<file path="src/rtl/alu_pipe.sv">
// rtl/alu_pipe.sv - registered PIC16C5x-style ALU behind a valid/ready handshake
// Define ALU_PIPE_MUL_EN to build the iterative shift-add MULWF path.
module alu_pipe #(
  parameter int DATA_WIDTH    = 8,
  parameter int BIT_SEL_WIDTH = $clog2(DATA_WIDTH)
) (
  input  logic                     clk,
  input  logic                     rst,
  input  logic                     inValid,
  output logic                     inReady,
  input  logic [DATA_WIDTH-1:0]    wIn,
  input  logic [DATA_WIDTH-1:0]    fIn,
  input  logic [DATA_WIDTH-1:0]    lIn,
  input  logic [4:0]               funcIn,
  input  logic [BIT_SEL_WIDTH-1:0] bitSel,
  input  logic                     cFlag,
  output logic                     outValid,
  input  logic                     outReady,
  output logic [DATA_WIDTH-1:0]    aluResultOut,
  output logic [DATA_WIDTH-1:0]    aluResultHiOut,
  output logic [2:0]               aluStatusOut,
  output logic                     busy
);

  localparam int H = DATA_WIDTH / 2;

  localparam logic [4:0] F_ADDWF = 5'd1,  F_SUBWF = 5'd2,  F_ANDWF = 5'd3,  F_COMF  = 5'd4;
  localparam logic [4:0] F_DECF  = 5'd5,  F_INCF  = 5'd6,  F_IORWF = 5'd7,  F_RLF   = 5'd8;
  localparam logic [4:0] F_RRF   = 5'd9,  F_SWAPF = 5'd10, F_XORWF = 5'd11, F_BCF   = 5'd12;
  localparam logic [4:0] F_BSF   = 5'd13, F_ANDLW = 5'd14, F_IORLW = 5'd15;

  typedef enum logic {IDLE, MUL} state_t;
  state_t state, stateNext;

  logic                      accept, outFree, mulStart, mulDone, loadSingle;
  logic [2*DATA_WIDTH-1:0]   product;
  logic [DATA_WIDTH:0]       addSum;
  logic [DATA_WIDTH-1:0]     opResult;
  logic                      opC, opDc;

  assign outFree    = !outValid || outReady;
  assign inReady    = (state == IDLE) && outFree;
  assign accept     = inValid && inReady;
  assign loadSingle = accept && !mulStart;
  assign addSum     = {1'b0, fIn} + {1'b0, wIn};

`ifdef ALU_PIPE_MUL_EN
  localparam logic [4:0] F_MULWF = 5'd16;

  logic [DATA_WIDTH-1:0]    mcand, acc, mq;
  logic [BIT_SEL_WIDTH-1:0] stepCnt;
  logic [DATA_WIDTH:0]      stepSum;
  logic                     lastStep;

  // {acc, mq} shifts right one bit per step; after DATA_WIDTH steps it holds f * w.
  assign stepSum  = {1'b0, acc} + (mq[0] ? {1'b0, mcand} : '0);
  assign lastStep = (stepCnt == BIT_SEL_WIDTH'(DATA_WIDTH - 1));
  assign mulStart = accept && (funcIn == F_MULWF);
  assign mulDone  = (state == MUL) && lastStep && outFree;
  assign product  = {stepSum[DATA_WIDTH:1], stepSum[0], mq[DATA_WIDTH-1:1]};
  assign busy     = (state == MUL);

  // The final step is folded into the result load so a stalled finish never over-shifts.
  always_ff @(posedge clk) begin
    if (rst) begin
      mcand   <= '0;
      acc     <= '0;
      mq      <= '0;
      stepCnt <= '0;
    end else if (mulStart) begin
      mcand   <= fIn;
      acc     <= '0;
      mq      <= wIn;
      stepCnt <= '0;
    end else if ((state == MUL) && !lastStep) begin
      acc     <= stepSum[DATA_WIDTH:1];
      mq      <= {stepSum[0], mq[DATA_WIDTH-1:1]};
      stepCnt <= stepCnt + BIT_SEL_WIDTH'(1);
    end
  end
`else
  assign mulStart = 1'b0;
  assign mulDone  = 1'b0;
  assign product  = '0;
  assign busy     = 1'b0;
`endif

  always_comb begin
    opResult = '0;
    opC      = 1'b0;
    opDc     = 1'b0;
    case (funcIn)
      F_ADDWF: begin
        opResult = addSum[DATA_WIDTH-1:0];
        opC      = addSum[DATA_WIDTH];
        opDc     = addSum[H] ^ fIn[H] ^ wIn[H];
      end
      F_SUBWF: begin
        opResult = fIn - wIn;
        opC      = (fIn >= wIn);
        opDc     = (fIn[H-1:0] >= wIn[H-1:0]);
      end
      F_ANDWF: opResult = fIn & wIn;
      F_COMF:  opResult = ~fIn;
      F_DECF:  opResult = fIn - DATA_WIDTH'(1);
      F_INCF:  opResult = fIn + DATA_WIDTH'(1);
      F_IORWF: opResult = fIn | wIn;
      F_RLF: begin
        opResult = {fIn[DATA_WIDTH-2:0], cFlag};
        opC      = fIn[DATA_WIDTH-1];
      end
      F_RRF: begin
        opResult = {cFlag, fIn[DATA_WIDTH-1:1]};
        opC      = fIn[0];
      end
      F_SWAPF: opResult = {fIn[H-1:0], fIn[DATA_WIDTH-1:H]};
      F_XORWF: opResult = fIn ^ wIn;
      F_BCF: begin
        opResult         = fIn;
        opResult[bitSel] = 1'b0;
      end
      F_BSF: begin
        opResult         = fIn;
        opResult[bitSel] = 1'b1;
      end
      F_ANDLW: opResult = wIn & lIn;
      F_IORLW: opResult = wIn | lIn;
      default: opResult = '0;
    endcase
  end

  always_comb begin
    stateNext = state;
    case (state)
      IDLE:    if (mulStart) stateNext = MUL;
      MUL:     if (mulDone) stateNext = IDLE;
      default: stateNext = IDLE;
    endcase
  end

  always_ff @(posedge clk) begin
    if (rst) state <= IDLE;
    else     state <= stateNext;
  end

  always_ff @(posedge clk) begin
    if (rst) begin
      outValid       <= 1'b0;
      aluResultOut   <= '0;
      aluResultHiOut <= '0;
      aluStatusOut   <= '0;
    end else if (loadSingle) begin
      outValid       <= 1'b1;
      aluResultOut   <= opResult;
      aluResultHiOut <= '0;
      aluStatusOut   <= {(opResult == '0), opDc, opC};
    end else if (mulDone) begin
      outValid       <= 1'b1;
      aluResultOut   <= product[DATA_WIDTH-1:0];
      aluResultHiOut <= product[2*DATA_WIDTH-1:DATA_WIDTH];
      aluStatusOut   <= {(product == '0), 1'b0, (product[2*DATA_WIDTH-1:DATA_WIDTH] != '0)};
    end else if (outReady) begin
      outValid       <= 1'b0;
    end
  end

endmodule
</file>
<file path="config.mk">
export PLATFORM = ihp-sg13g2
export DESIGN_NAME = alu_pipe
export DESIGN_NICKNAME = d
export VERILOG_FILES = /design/src/rtl/alu_pipe.sv
export SDC_FILE = /design/constraint.sdc
export NUM_CORES = 1
export LEC_CHECK = 0
export BUFFER_PORTS_ARGS = -buffer_cell sg13g2_buf_2
export CAP_MARGIN = 25
export CELL_PAD_IN_SITES_DETAIL_PLACEMENT = 0
export CELL_PAD_IN_SITES_GLOBAL_PLACEMENT = 2
export CORE_ASPECT_RATIO = 1.2
export CORE_UTILIZATION = 31
export DETAILED_ROUTE_END_ITERATION = 7
export PLACE_DENSITY_LB_ADDON = 0.1
export REMOVE_ABC_BUFFERS = 1
export SYNTH_ARGS = -nofsm -noshare
export SYNTH_HDL_FRONTEND = slang
export SYNTH_SLANG_ARGS = --single-unit
</file>
<file path="constraint.sdc">
create_clock -name clk -period 2.4 [get_ports clk]
set_clock_uncertainty 0.2 [all_clocks]
set_input_delay 0.72 -clock clk [delete_from_list [all_inputs] [get_ports clk]]
set_output_delay 0.72 -clock clk [all_outputs]
set_load 0.05 [all_outputs]
</file>
==> run metrics, run 1 <==
crit path kind=input port to flip-flop; first-pass GRT wire length=between 20,000 and 30,000 um; total power=753 uW; # rows=35; minimum clock period=around 2400 ps; hold crit path type=flip-flop to flip-flop; Clock Sinks=12; leakage=0.553 uW; worst-skew pair later-pin latency=170 ps; post-layout util=between 40% and 50%; syn_area_per_cell=around 11 um2; Filler Cell Count=around 1,100; sequential-to-total area share from yosys stat=12.3%; non-filler cells, final=a little over 600; Clock transition at path regs=about 40 ps; DP Worst Slack=-198 ps; nets@finish=between 600 and 700; die area=about 0.025 mm2; Top Ports=between 50 and 60; chip width=about 150 um; post-route cell area=0.00632 mm2; H-tree levels=1; GR Overflow Total=0; vias per cell=between 6 and 7; CP Cell Sequence=buf_2 -> nand3b_1 -> buf_2 -> nor3_1 -> buf_2 -> a22oi_1 -> nand3_1 -> a221oi_1 -> nand4_1 -> nor4_2 -> a21o_1; yosys warns=1; crit share post-route=98.7%; CTS Buf Count=3; crit-path max cell delay=approximately 240 ps; Port Buffers=49; DR WL Metal3=~7000 um; CTS root buffer=buf_4; worst vdd ir=0.00228 V; GR Util All Layers=under 10%; drt pass-1 iters=5; Metal4 routed wirelength=between 1000 and 1500 um; Metal2 WL=between 8000 and 9000 um; final WL=16,800 um; diodes inserted=0; Final Slew Violations=0; Max-slew headroom=between 80% and 90%; Seq cells post-synth=12; initial DRC count=roughly 330; Max Freq=between 400 and 500 MHz; Worst Tran Pin Value=roughly 350 ps; critical path peak fanout=8; Worst path slowest cell=nand4_1; Metal2 usage=23.2%; Bufs on Longest Clock Path=2; max-cap check violation count=0; core area=roughly 0.015 mm2; Starting Density=a little under a third; post-synth cell types=36; most numerous cell in the Yosys netlist=nor2_1; R2R Setup Slk=between 800 and 900 ps; Placed Area=just over 0.006 mm2; fin worst setup slack=30.2 ps; CP Capture Type=flip-flop; Commonest cells post-synth=nor2_1 (57), buf_1 (39), a21oi_1 (34); GR peak layer=Metal2; CTS tree=built; status=finished, final reports clean; Most common cell on crit path=buf_2; die height=about 170 um; Worst Path Arrival=2220 ps; sequential cell area=about 590 um2; pins over their fanout limit=0; Post-Syn Instances=roughly 440; antenna violations before repair=0; Worst Setup Start Kind=input port; via count=around 3,800; Crit path required time=between 2000 and 2500 ps; top cell type's share of synthesized area=12.3%; Tapcells=0; top post-synthesis cells by area=dfrbpq_1 (12%), nor2_1 (8.6%), a21oi_1 (6.4%); final RePlAce weighted congestion=0.546; fraction of layout cells with a size suffix above 1=between 10% and 20%; Placed Cells=~600; Mapped Area=0.00480 mm2; DP HPWL=14,400 um; Avg WL per Cell=approximately 27 um; Residual DRC=0; Metal3 Resource Use GR=roughly 13%; multi-input logic area=0.00363 mm2; Layout area overhead=31.7%; RSZ-0062 raised after global routing=yes; number of routed nets with antenna violations=0; Metal4 Use GR=less than 1%; largest net degree at the start of global routing=9; endpoints failing setup=0; leading area contributor after synthesis=dfrbpq_1; vias in the first global route=3,713; Hold Vio Cnt, Final=0; commonest register cell after synthesis=dfrbpq_1; P per Cell Area=~120 mW/mm2; hold buffers post-CTS=0
## worst paths after layout
check / start / to / depth (start not counted)
setup / recovery: funcIn[4] / aluStatusOut[2] / 11
hold reg to reg: aluResultOut[1] / aluResultOut[1] / 2
setup reg to reg: outValid / aluStatusOut[2] / 8
hold / removal: aluResultOut[1] / aluResultOut[1] / 2
## power breakdown
group	switching (uW)	internal, uW	total, uW
clock network	38.2	45.9	84.5
logic	229	149	377
registers	3.86	287	291
## per-stage QoR
step,TNS (ps),hold slack [ps]
floorplan,0,229
global placement,-637,99.3
detailed placement,-659,104
CTS,0,116
global route,-200,138
finish,0,110
## registers in the layout (all words and copies together) (netlist names)
register / count
aluResultOut: 8
outValid: 1
aluStatusOut: 3
## critical path: cells and delay by family
| kind | cells | cell delay, ps |
|---|---|---|
| AOI/OAI and AO/OA | 3 | 440 |
| and+or+nand+nor | 5 | 700 |
| buffers and inverters | 3 | 350 |
## layout make-up
class / instances / share of cell area [%]
timing repair buffer: 206 / 28.4
sequential: 12 / 9.31
inverter: 21 / 1.84
clock buffer: 3 / 0.689
tie: 21 / 2.41
multi-input combinational: 350 / 57.4
## placed cells by master (no fill, tap or decap), types with 3 or more instances in the layout
| cell | instances |
|---|---|
| a21o_1 | 11 |
| a21oi_1 | 33 |
| a221oi_1 | 17 |
| a22oi_1 | 21 |
| and2_1 | 5 |
| and3_1 | 5 |
| and4_1 | 3 |
| buf_1 | 125 |
| buf_2 | 71 |
| buf_4 | 5 |
| buf_8 | 7 |
| dfrbpq_1 | 12 |
| inv_1 | 20 |
| mux2_1 | 9 |
| nand2_1 | 27 |
| nand2b_1 | 14 |
| nand3_1 | 18 |
| nand3b_1 | 5 |
| nand4_1 | 17 |
| nor2_1 | 57 |
| nor2b_1 | 6 |
| nor3_1 | 22 |
| nor4_1 | 8 |
| nor4_2 | 8 |
| o21ai_1 | 32 |
| or3_1 | 5 |
| tiehi | 12 |
| tielo | 9 |
| xnor2_1 | 13 |
| xor2_1 | 6 |
## routing by layer
metal / part of all wire [%] / up-vias
Metal2: 51 / 1740
Metal3: 42 / 160
Metal1: - / 1902
Metal4: 6.9 / 0
Metal5: 0 / -
## timing repair
item | CTS | global route
resized for setup | 9 | 8
setup buffers | 1 | 1
setup endpoints to repair | 1 | 5
pin swaps | 7 | 6
## kinds of logic after synthesis
group	after synthesis	share of synthesized area, %
AND/OR/NAND/NOR	206	39.7
AO/OA/AOI/OAI	116	25.6
buffers and inverters	73	13.1
XOR/XNOR	19	5.75
flip-flops	12	12.3
multiplexers	9	3.41
other	2	0.303
Note: power is estimated with default switching activity, not from simulation.
==> inputs of run 2 (changes only) <==
--- a/config.mk
+++ b/config.mk
@@ -15,2 +15,3 @@
 export PLACE_DENSITY_LB_ADDON = 0.1
+export RECOVER_POWER = 25
 export REMOVE_ABC_BUFFERS = 1
--- a/constraint.sdc
+++ b/constraint.sdc
@@ -4,2 +4,2 @@
 set_output_delay 0.72 -clock clk [all_outputs]
-set_load 0.05 [all_outputs]
+set_load 0.005 [all_outputs]
==> run metrics, run 2 (synthesis results as in run 1) <==
status=finished, final reports clean; Seq pwr share=40.6% (+2.0 points); most frequent cells in the layout=buf_1 (129), buf_2 (67), nor2_1 (57); crit path kind=input port to flip-flop; max FFs per register=8 (unchanged); hold crit path type=flip-flop to flip-flop; Comb pwr share=47.6% (-2.6 points); most flop-heavy register=aluResultOut; Clk network pwr share=11.8% (+0.6 points); initial DRC count=349 (+7.4%); pins over their fanout limit=0 (unchanged); diodes inserted=0 (unchanged); max-cap check violation count=0 (unchanged); minimum clock period=2370 ps (-1.35 ps); via count=3,777 (-0.66%); Crit path required time=2240 ps (about the same); Final Slew Violations=0 (unchanged); fraction of layout cells with a size suffix above 1=15.7% (-0.65 points); Max-slew headroom=85.9% (-0.27 points); die area=0.0254 mm2 (unchanged); CTS tree=built; GR Overflow Total=0 (unchanged); Worst Path Arrival=2210 ps (about the same); Most common cell on crit path=buf_2; GR Util All Layers=8.85% (unchanged); Top Registers=aluResultOut (8), aluStatusOut (3), outValid (1); CP Cell Sequence=buf_2 -> a21o_1 -> a221oi_1 -> buf_2 -> nor4_2 -> nor4_2 -> buf_2 -> buf_8 -> nand2_2 -> buf_2 -> a21o_1 -> nand4_1 -> buf_1 -> buf_1 -> nor2_1 -> nor3_1; chip width=149 um (unchanged); CP Capture Type=flip-flop; critical path buffer and inverter count=7 (+4); final RePlAce weighted congestion=0.546 (unchanged); P per Cell Area=113 mW/mm2 (-4.8%); DP Worst Slack=-198 ps (unchanged); Bufs on Longest Clock Path=2 (unchanged); CTS Buf Count=3 (unchanged); number of routed nets with antenna violations=0 (unchanged); Hold Vio Cnt, Final=0 (unchanged); Clock transition at path regs=40 ps (about the same); final WL=16,700 um (about the same); Max Freq=422 MHz (about the same); H-tree levels=1 (unchanged); Clock Sinks=12 (unchanged); switching power=235 uW (-13%); Tapcells=0 (unchanged); vias in the first global route=3,713 (unchanged); worst-skew pair later-pin latency=170 ps (about the same); Port Buffers=49 (unchanged); Net Sw Frac=32.8% (-3.1 points); first-pass GRT wire length=25,300 um (unchanged); RSZ-0062 raised after global routing=yes; Worst path top cell family by delay=buffers and inverters; # rows=35 (unchanged); Top Ports=59 (unchanged); largest net degree at the start of global routing=9 (unchanged); Power Internal=480 uW (-0.32%); hold slack=110 ps (-0.0100 ps); Starting Density=32.0% (unchanged); drt pass-1 iters=4 (-1); leakage=0.553 uW (about the same); Worst Tran Pin Value=352 ps (+6.78 ps); CTS root buffer=buf_4; die height=171 um (unchanged); vias per cell=6.16 (-0.66%); Residual DRC=0 (unchanged); endpoints failing setup=0 (unchanged); worst vdd ir=0.00223 V (-2.1%); core area=0.0150 mm2 (unchanged); fin worst setup slack=31.5 ps (+1.35 ps); crit-path max cell delay=170 ps (-70 ps); Worst Setup Start Kind=input port; commonest non-fill, non-tap cell in the layout=buf_1; critical path peak fanout=4 (-4); Avg WL per Cell=27.3 um (about the same); nets@finish=652 (unchanged); crit share post-route=98.7% (about the same); Layout area overhead=31.6%; Worst path slowest cell=a221oi_1; DP HPWL=14,400 um (unchanged); antenna violations before repair=0 (unchanged)
-- run 2: worst reg2reg max path, delay by kind of cell (launching register included) --
| kind | cells | stage delay (ps) |
|---|---|---|
| simple gates | 5 | 630 |
| compound gates | 3 | 470 |
| flops | 1 | 180 |
-- run 2: per-stage QoR --
step / TNS (ps) / power [uW] / util [%] / instance area, um2 / std cells
final: 0 / 716 / 42.1 / 6310 / 613
after global routing: -200 / 766 / 42.1 / 6310 / 613
after CTS: 0 / 709 / 41.6 / 6240 / 612
after detailed placement: -659 / 618 / 40.9 / 6120 / 608
after global placement: -637 / 616 / 40.9 / 6120 / 608
after floorplan: 0 / 440 / - / 4420 / 404
-- run 2: cell type report --
| type | count | area [um2] |
|---|---|---|
| fillers | 1058 | 8680 |
| multi-input cells | 350 | 3630 |
| repair buffers | 206 | 1780 |
| flip-flops and latches | 12 | 588 |
| tie cells | 21 | 152 |
| inverters | 21 | 116 |
| clock buffers | 3 | 43.5 |
-- run 2: repair_timing --
action | in CTS | in global routing
hold buffers | 0 | 0
pin swaps | 7 | 6
resized for setup | 9 | 8
setup buffers | 1 | 1
setup endpoints to repair | 1 | 5
-- run 2: final timing paths --
path	endpoint	from	depth (start not counted)	slack, ps
min	aluResultOut[1]	aluResultOut[1]	2	110
min reg2reg	aluResultOut[1]	aluResultOut[1]	2	110
max reg2reg	aluStatusOut[2]	outValid	8	800
max	aluResultOut[6]	wIn[0]	16	30
-- run 2: routing by layer --
| layer | global-route usage (%) | vias up | wire length (um) |
|---|---|---|---|
| Metal5 | 0 | - | 0 |
| Metal4 | 0.471 | 0 | 995 |
| Metal3 | 13.0 | 140 | 6970 |
| Metal2 | 23.2 | 1737 | 8780 |
| Metal1 | - | 1900 | - |
-- run 2: power groups by stage --
stage                     logic, uW  registers, uW  clock network (uW)
after floorplan                 146            294                   0
after global placement          323            294                   0
after detailed placement        324            294                   0
after CTS                       331            291                87.0
after global routing            377            291                96.9
final                           341            291                84.5
==> inputs of run 3 (changes only) <==
- CORE_MARGIN: not set -> 24
- PLACE_DENSITY_LB_ADDON: 0.1 -> 0.25
==> run metrics, run 3 (synthesis results as in run 1) <==
die height=184 um (+7.6%); Worst Path Arrival=2240 ps (+30 ps); minimum clock period=2380 ps (+12.8 ps); hold buffers post-CTS=0 (unchanged); initial DRC count=288 (-17%); critical path peak fanout=3 (-1); pins over their fanout limit=0 (unchanged); crit share post-route=99.2% (+0.53 points); status=finished, final reports clean; Worst Hold End=aluResultOut[1]; hold crit path type=flip-flop to flip-flop; Clock Sinks=12 (unchanged); leakage=0.551 uW (-0.26%); DP HPWL=14,700 um (+1.8%); Starting Density=32.0% (unchanged); Hold Crit Depth=2 (unchanged); GR Overflow Total=0 (unchanged); Max Freq=420 MHz (-0.54%); vias per cell=6.32 (+2.6%); most flop-heavy register=aluResultOut; Metal4 routed wirelength=1080 um (+8.4%); Filler Cell Count=1,048 (-0.95%); Avg WL per Cell=27.4 um (+0.38%); chip width=162 um (+8.8%); diodes inserted=0 (unchanged); Top Ports=59 (unchanged); Residual DRC=0 (unchanged); fraction of layout cells with a size suffix above 1=17.4% (+1.8 points); max FFs per register=8 (unchanged); # rows=35 (unchanged); Worst Tran Pin Value=288 ps (-64.4 ps); P per Cell Area=113 mW/mm2 (-0.19%); Final Slew Violations=0 (unchanged); most frequent cells in the layout=buf_1 (129), buf_2 (67), nor2_1 (53); number of routed nets with antenna violations=0 (unchanged); CP Capture Type=flip-flop; CTS tree=built; core area=0.0150 mm2 (unchanged); drt pass-1 iters=5 (+1); worst vdd ir=0.00508 V (+130%); antenna violations before repair=0 (unchanged); die area=0.0298 mm2 (+17%); H-tree levels=1 (unchanged); Register-to-Register Path Depth=8 (unchanged); Bufs on Longest Clock Path=2 (unchanged); CTS Buf Count=3 (unchanged); max-cap check violation count=0 (unchanged); Placed Cells=608 (unchanged); endpoints failing setup=0 (unchanged); CTS root buffer=buf_4; Clock transition at path regs=40 ps (about the same); commonest non-fill, non-tap cell in the layout=buf_1; r2r startpoint=outValid; via count=3,882 (+2.8%); nets@finish=653 (+0.15%); Max-slew headroom=88.5% (+2.6 points); RSZ-0062 raised after global routing=yes; Top Registers=aluResultOut (8), aluStatusOut (3), outValid (1); R2R Setup Slk=840 ps (+40 ps); FF-to-FF End=aluStatusOut[2]; Tapcells=0 (unchanged); largest net degree at the start of global routing=9 (unchanged); Metal2 WL=8450 um (-3.7%); non-filler cells, final=614 (+0.16%); Placed Area=0.00612 mm2 (unchanged); Crit path required time=2260 ps (+20 ps); min-delay src=aluResultOut[1]; vias in the first global route=3,720 (+0.19%); DR WL Metal3=7290 um (+4.5%); Layout area overhead=32.7%; GR Util All Layers=7.48% (-1.4 points); crit path kind=input port to flip-flop; final WL=16,800 um (+0.54%); first-pass GRT wire length=25,500 um (+0.49%); post-route cell area=0.00636 mm2 (+0.86%); Port Buffers=49 (unchanged); Worst Setup Start Kind=input port; final RePlAce weighted congestion=0.536 (-1.9%); worst-skew pair later-pin latency=170 ps (about the same); Hold Vio Cnt, Final=0 (unchanged)
[run 3: metrics by stage]
step                hold WS, ps  utilization, %  power, uW  worst slack (ps)  TNS [ps]
floorplan                  90.9               -        440               131         0
global placement           96.8            40.9        617              -163      -837
detailed placement         97.1            40.9        618              -153      -629
CTS                         113            41.2        704              15.5         0
global route                151            42.5        770             -95.1      -363
finish                      108            42.5        720              18.8         0
[run 3: timing repair]
item	CTS	global route
gates resized for setup	0	23
endpoints found under the setup margin	0	7
setup buffers	0	3
[run 3: worst max path at each step]
stage	cells after the start	startpoint	slack, ps	end
2_1_floorplan	9	wIn[0]	130	aluStatusOut[2]
3_3_place_gp	13	fIn[0]	-160	aluStatusOut[2]
3_5_place_dp	10	funcIn[0]	-150	aluStatusOut[2]
4_1_cts	10	funcIn[0]	20	aluStatusOut[2]
5_1_grt	12	fIn[0]	-100	aluStatusOut[2]
6_report	13	wIn[0]	20	aluStatusOut[2]
[run 3: layer usage]
layer	GRT usage (%)	vias up	part of all wire, %
Metal1	-	1912	-
Metal2	19.7	1795	50
Metal3	11.1	173	43
Metal4	0.137	2	6.4
Metal5	0	-	0.10
[run 3: area by class of cell]
type	count	area (um2)	area share, %
inverters	21	116	1.82
flip-flops and latches	12	588	9.24
multi-input cells	350	3690	58.0
clock buffers	3	43.5	0.684
repair buffers	207	1770	27.8
tie cells	21	152	2.40
[run 3: worst max-delay path: stages]
cell	delay, ps
buf_2	70
a21o_1	120
a221oi_1	180
buf_2	150
nor4_2	40
nor4_2	240
buf_1	120
o21ai_1	100
buf_1	110
nand3_1	50
and4_1	170
nor4_2	60
a21o_1	110
[run 3: power by group]
part | internal [uW] | switching, uW
Clock | 46.0 | 40.6
Combinational | 147 | 196
Sequential | 287 | 4.00
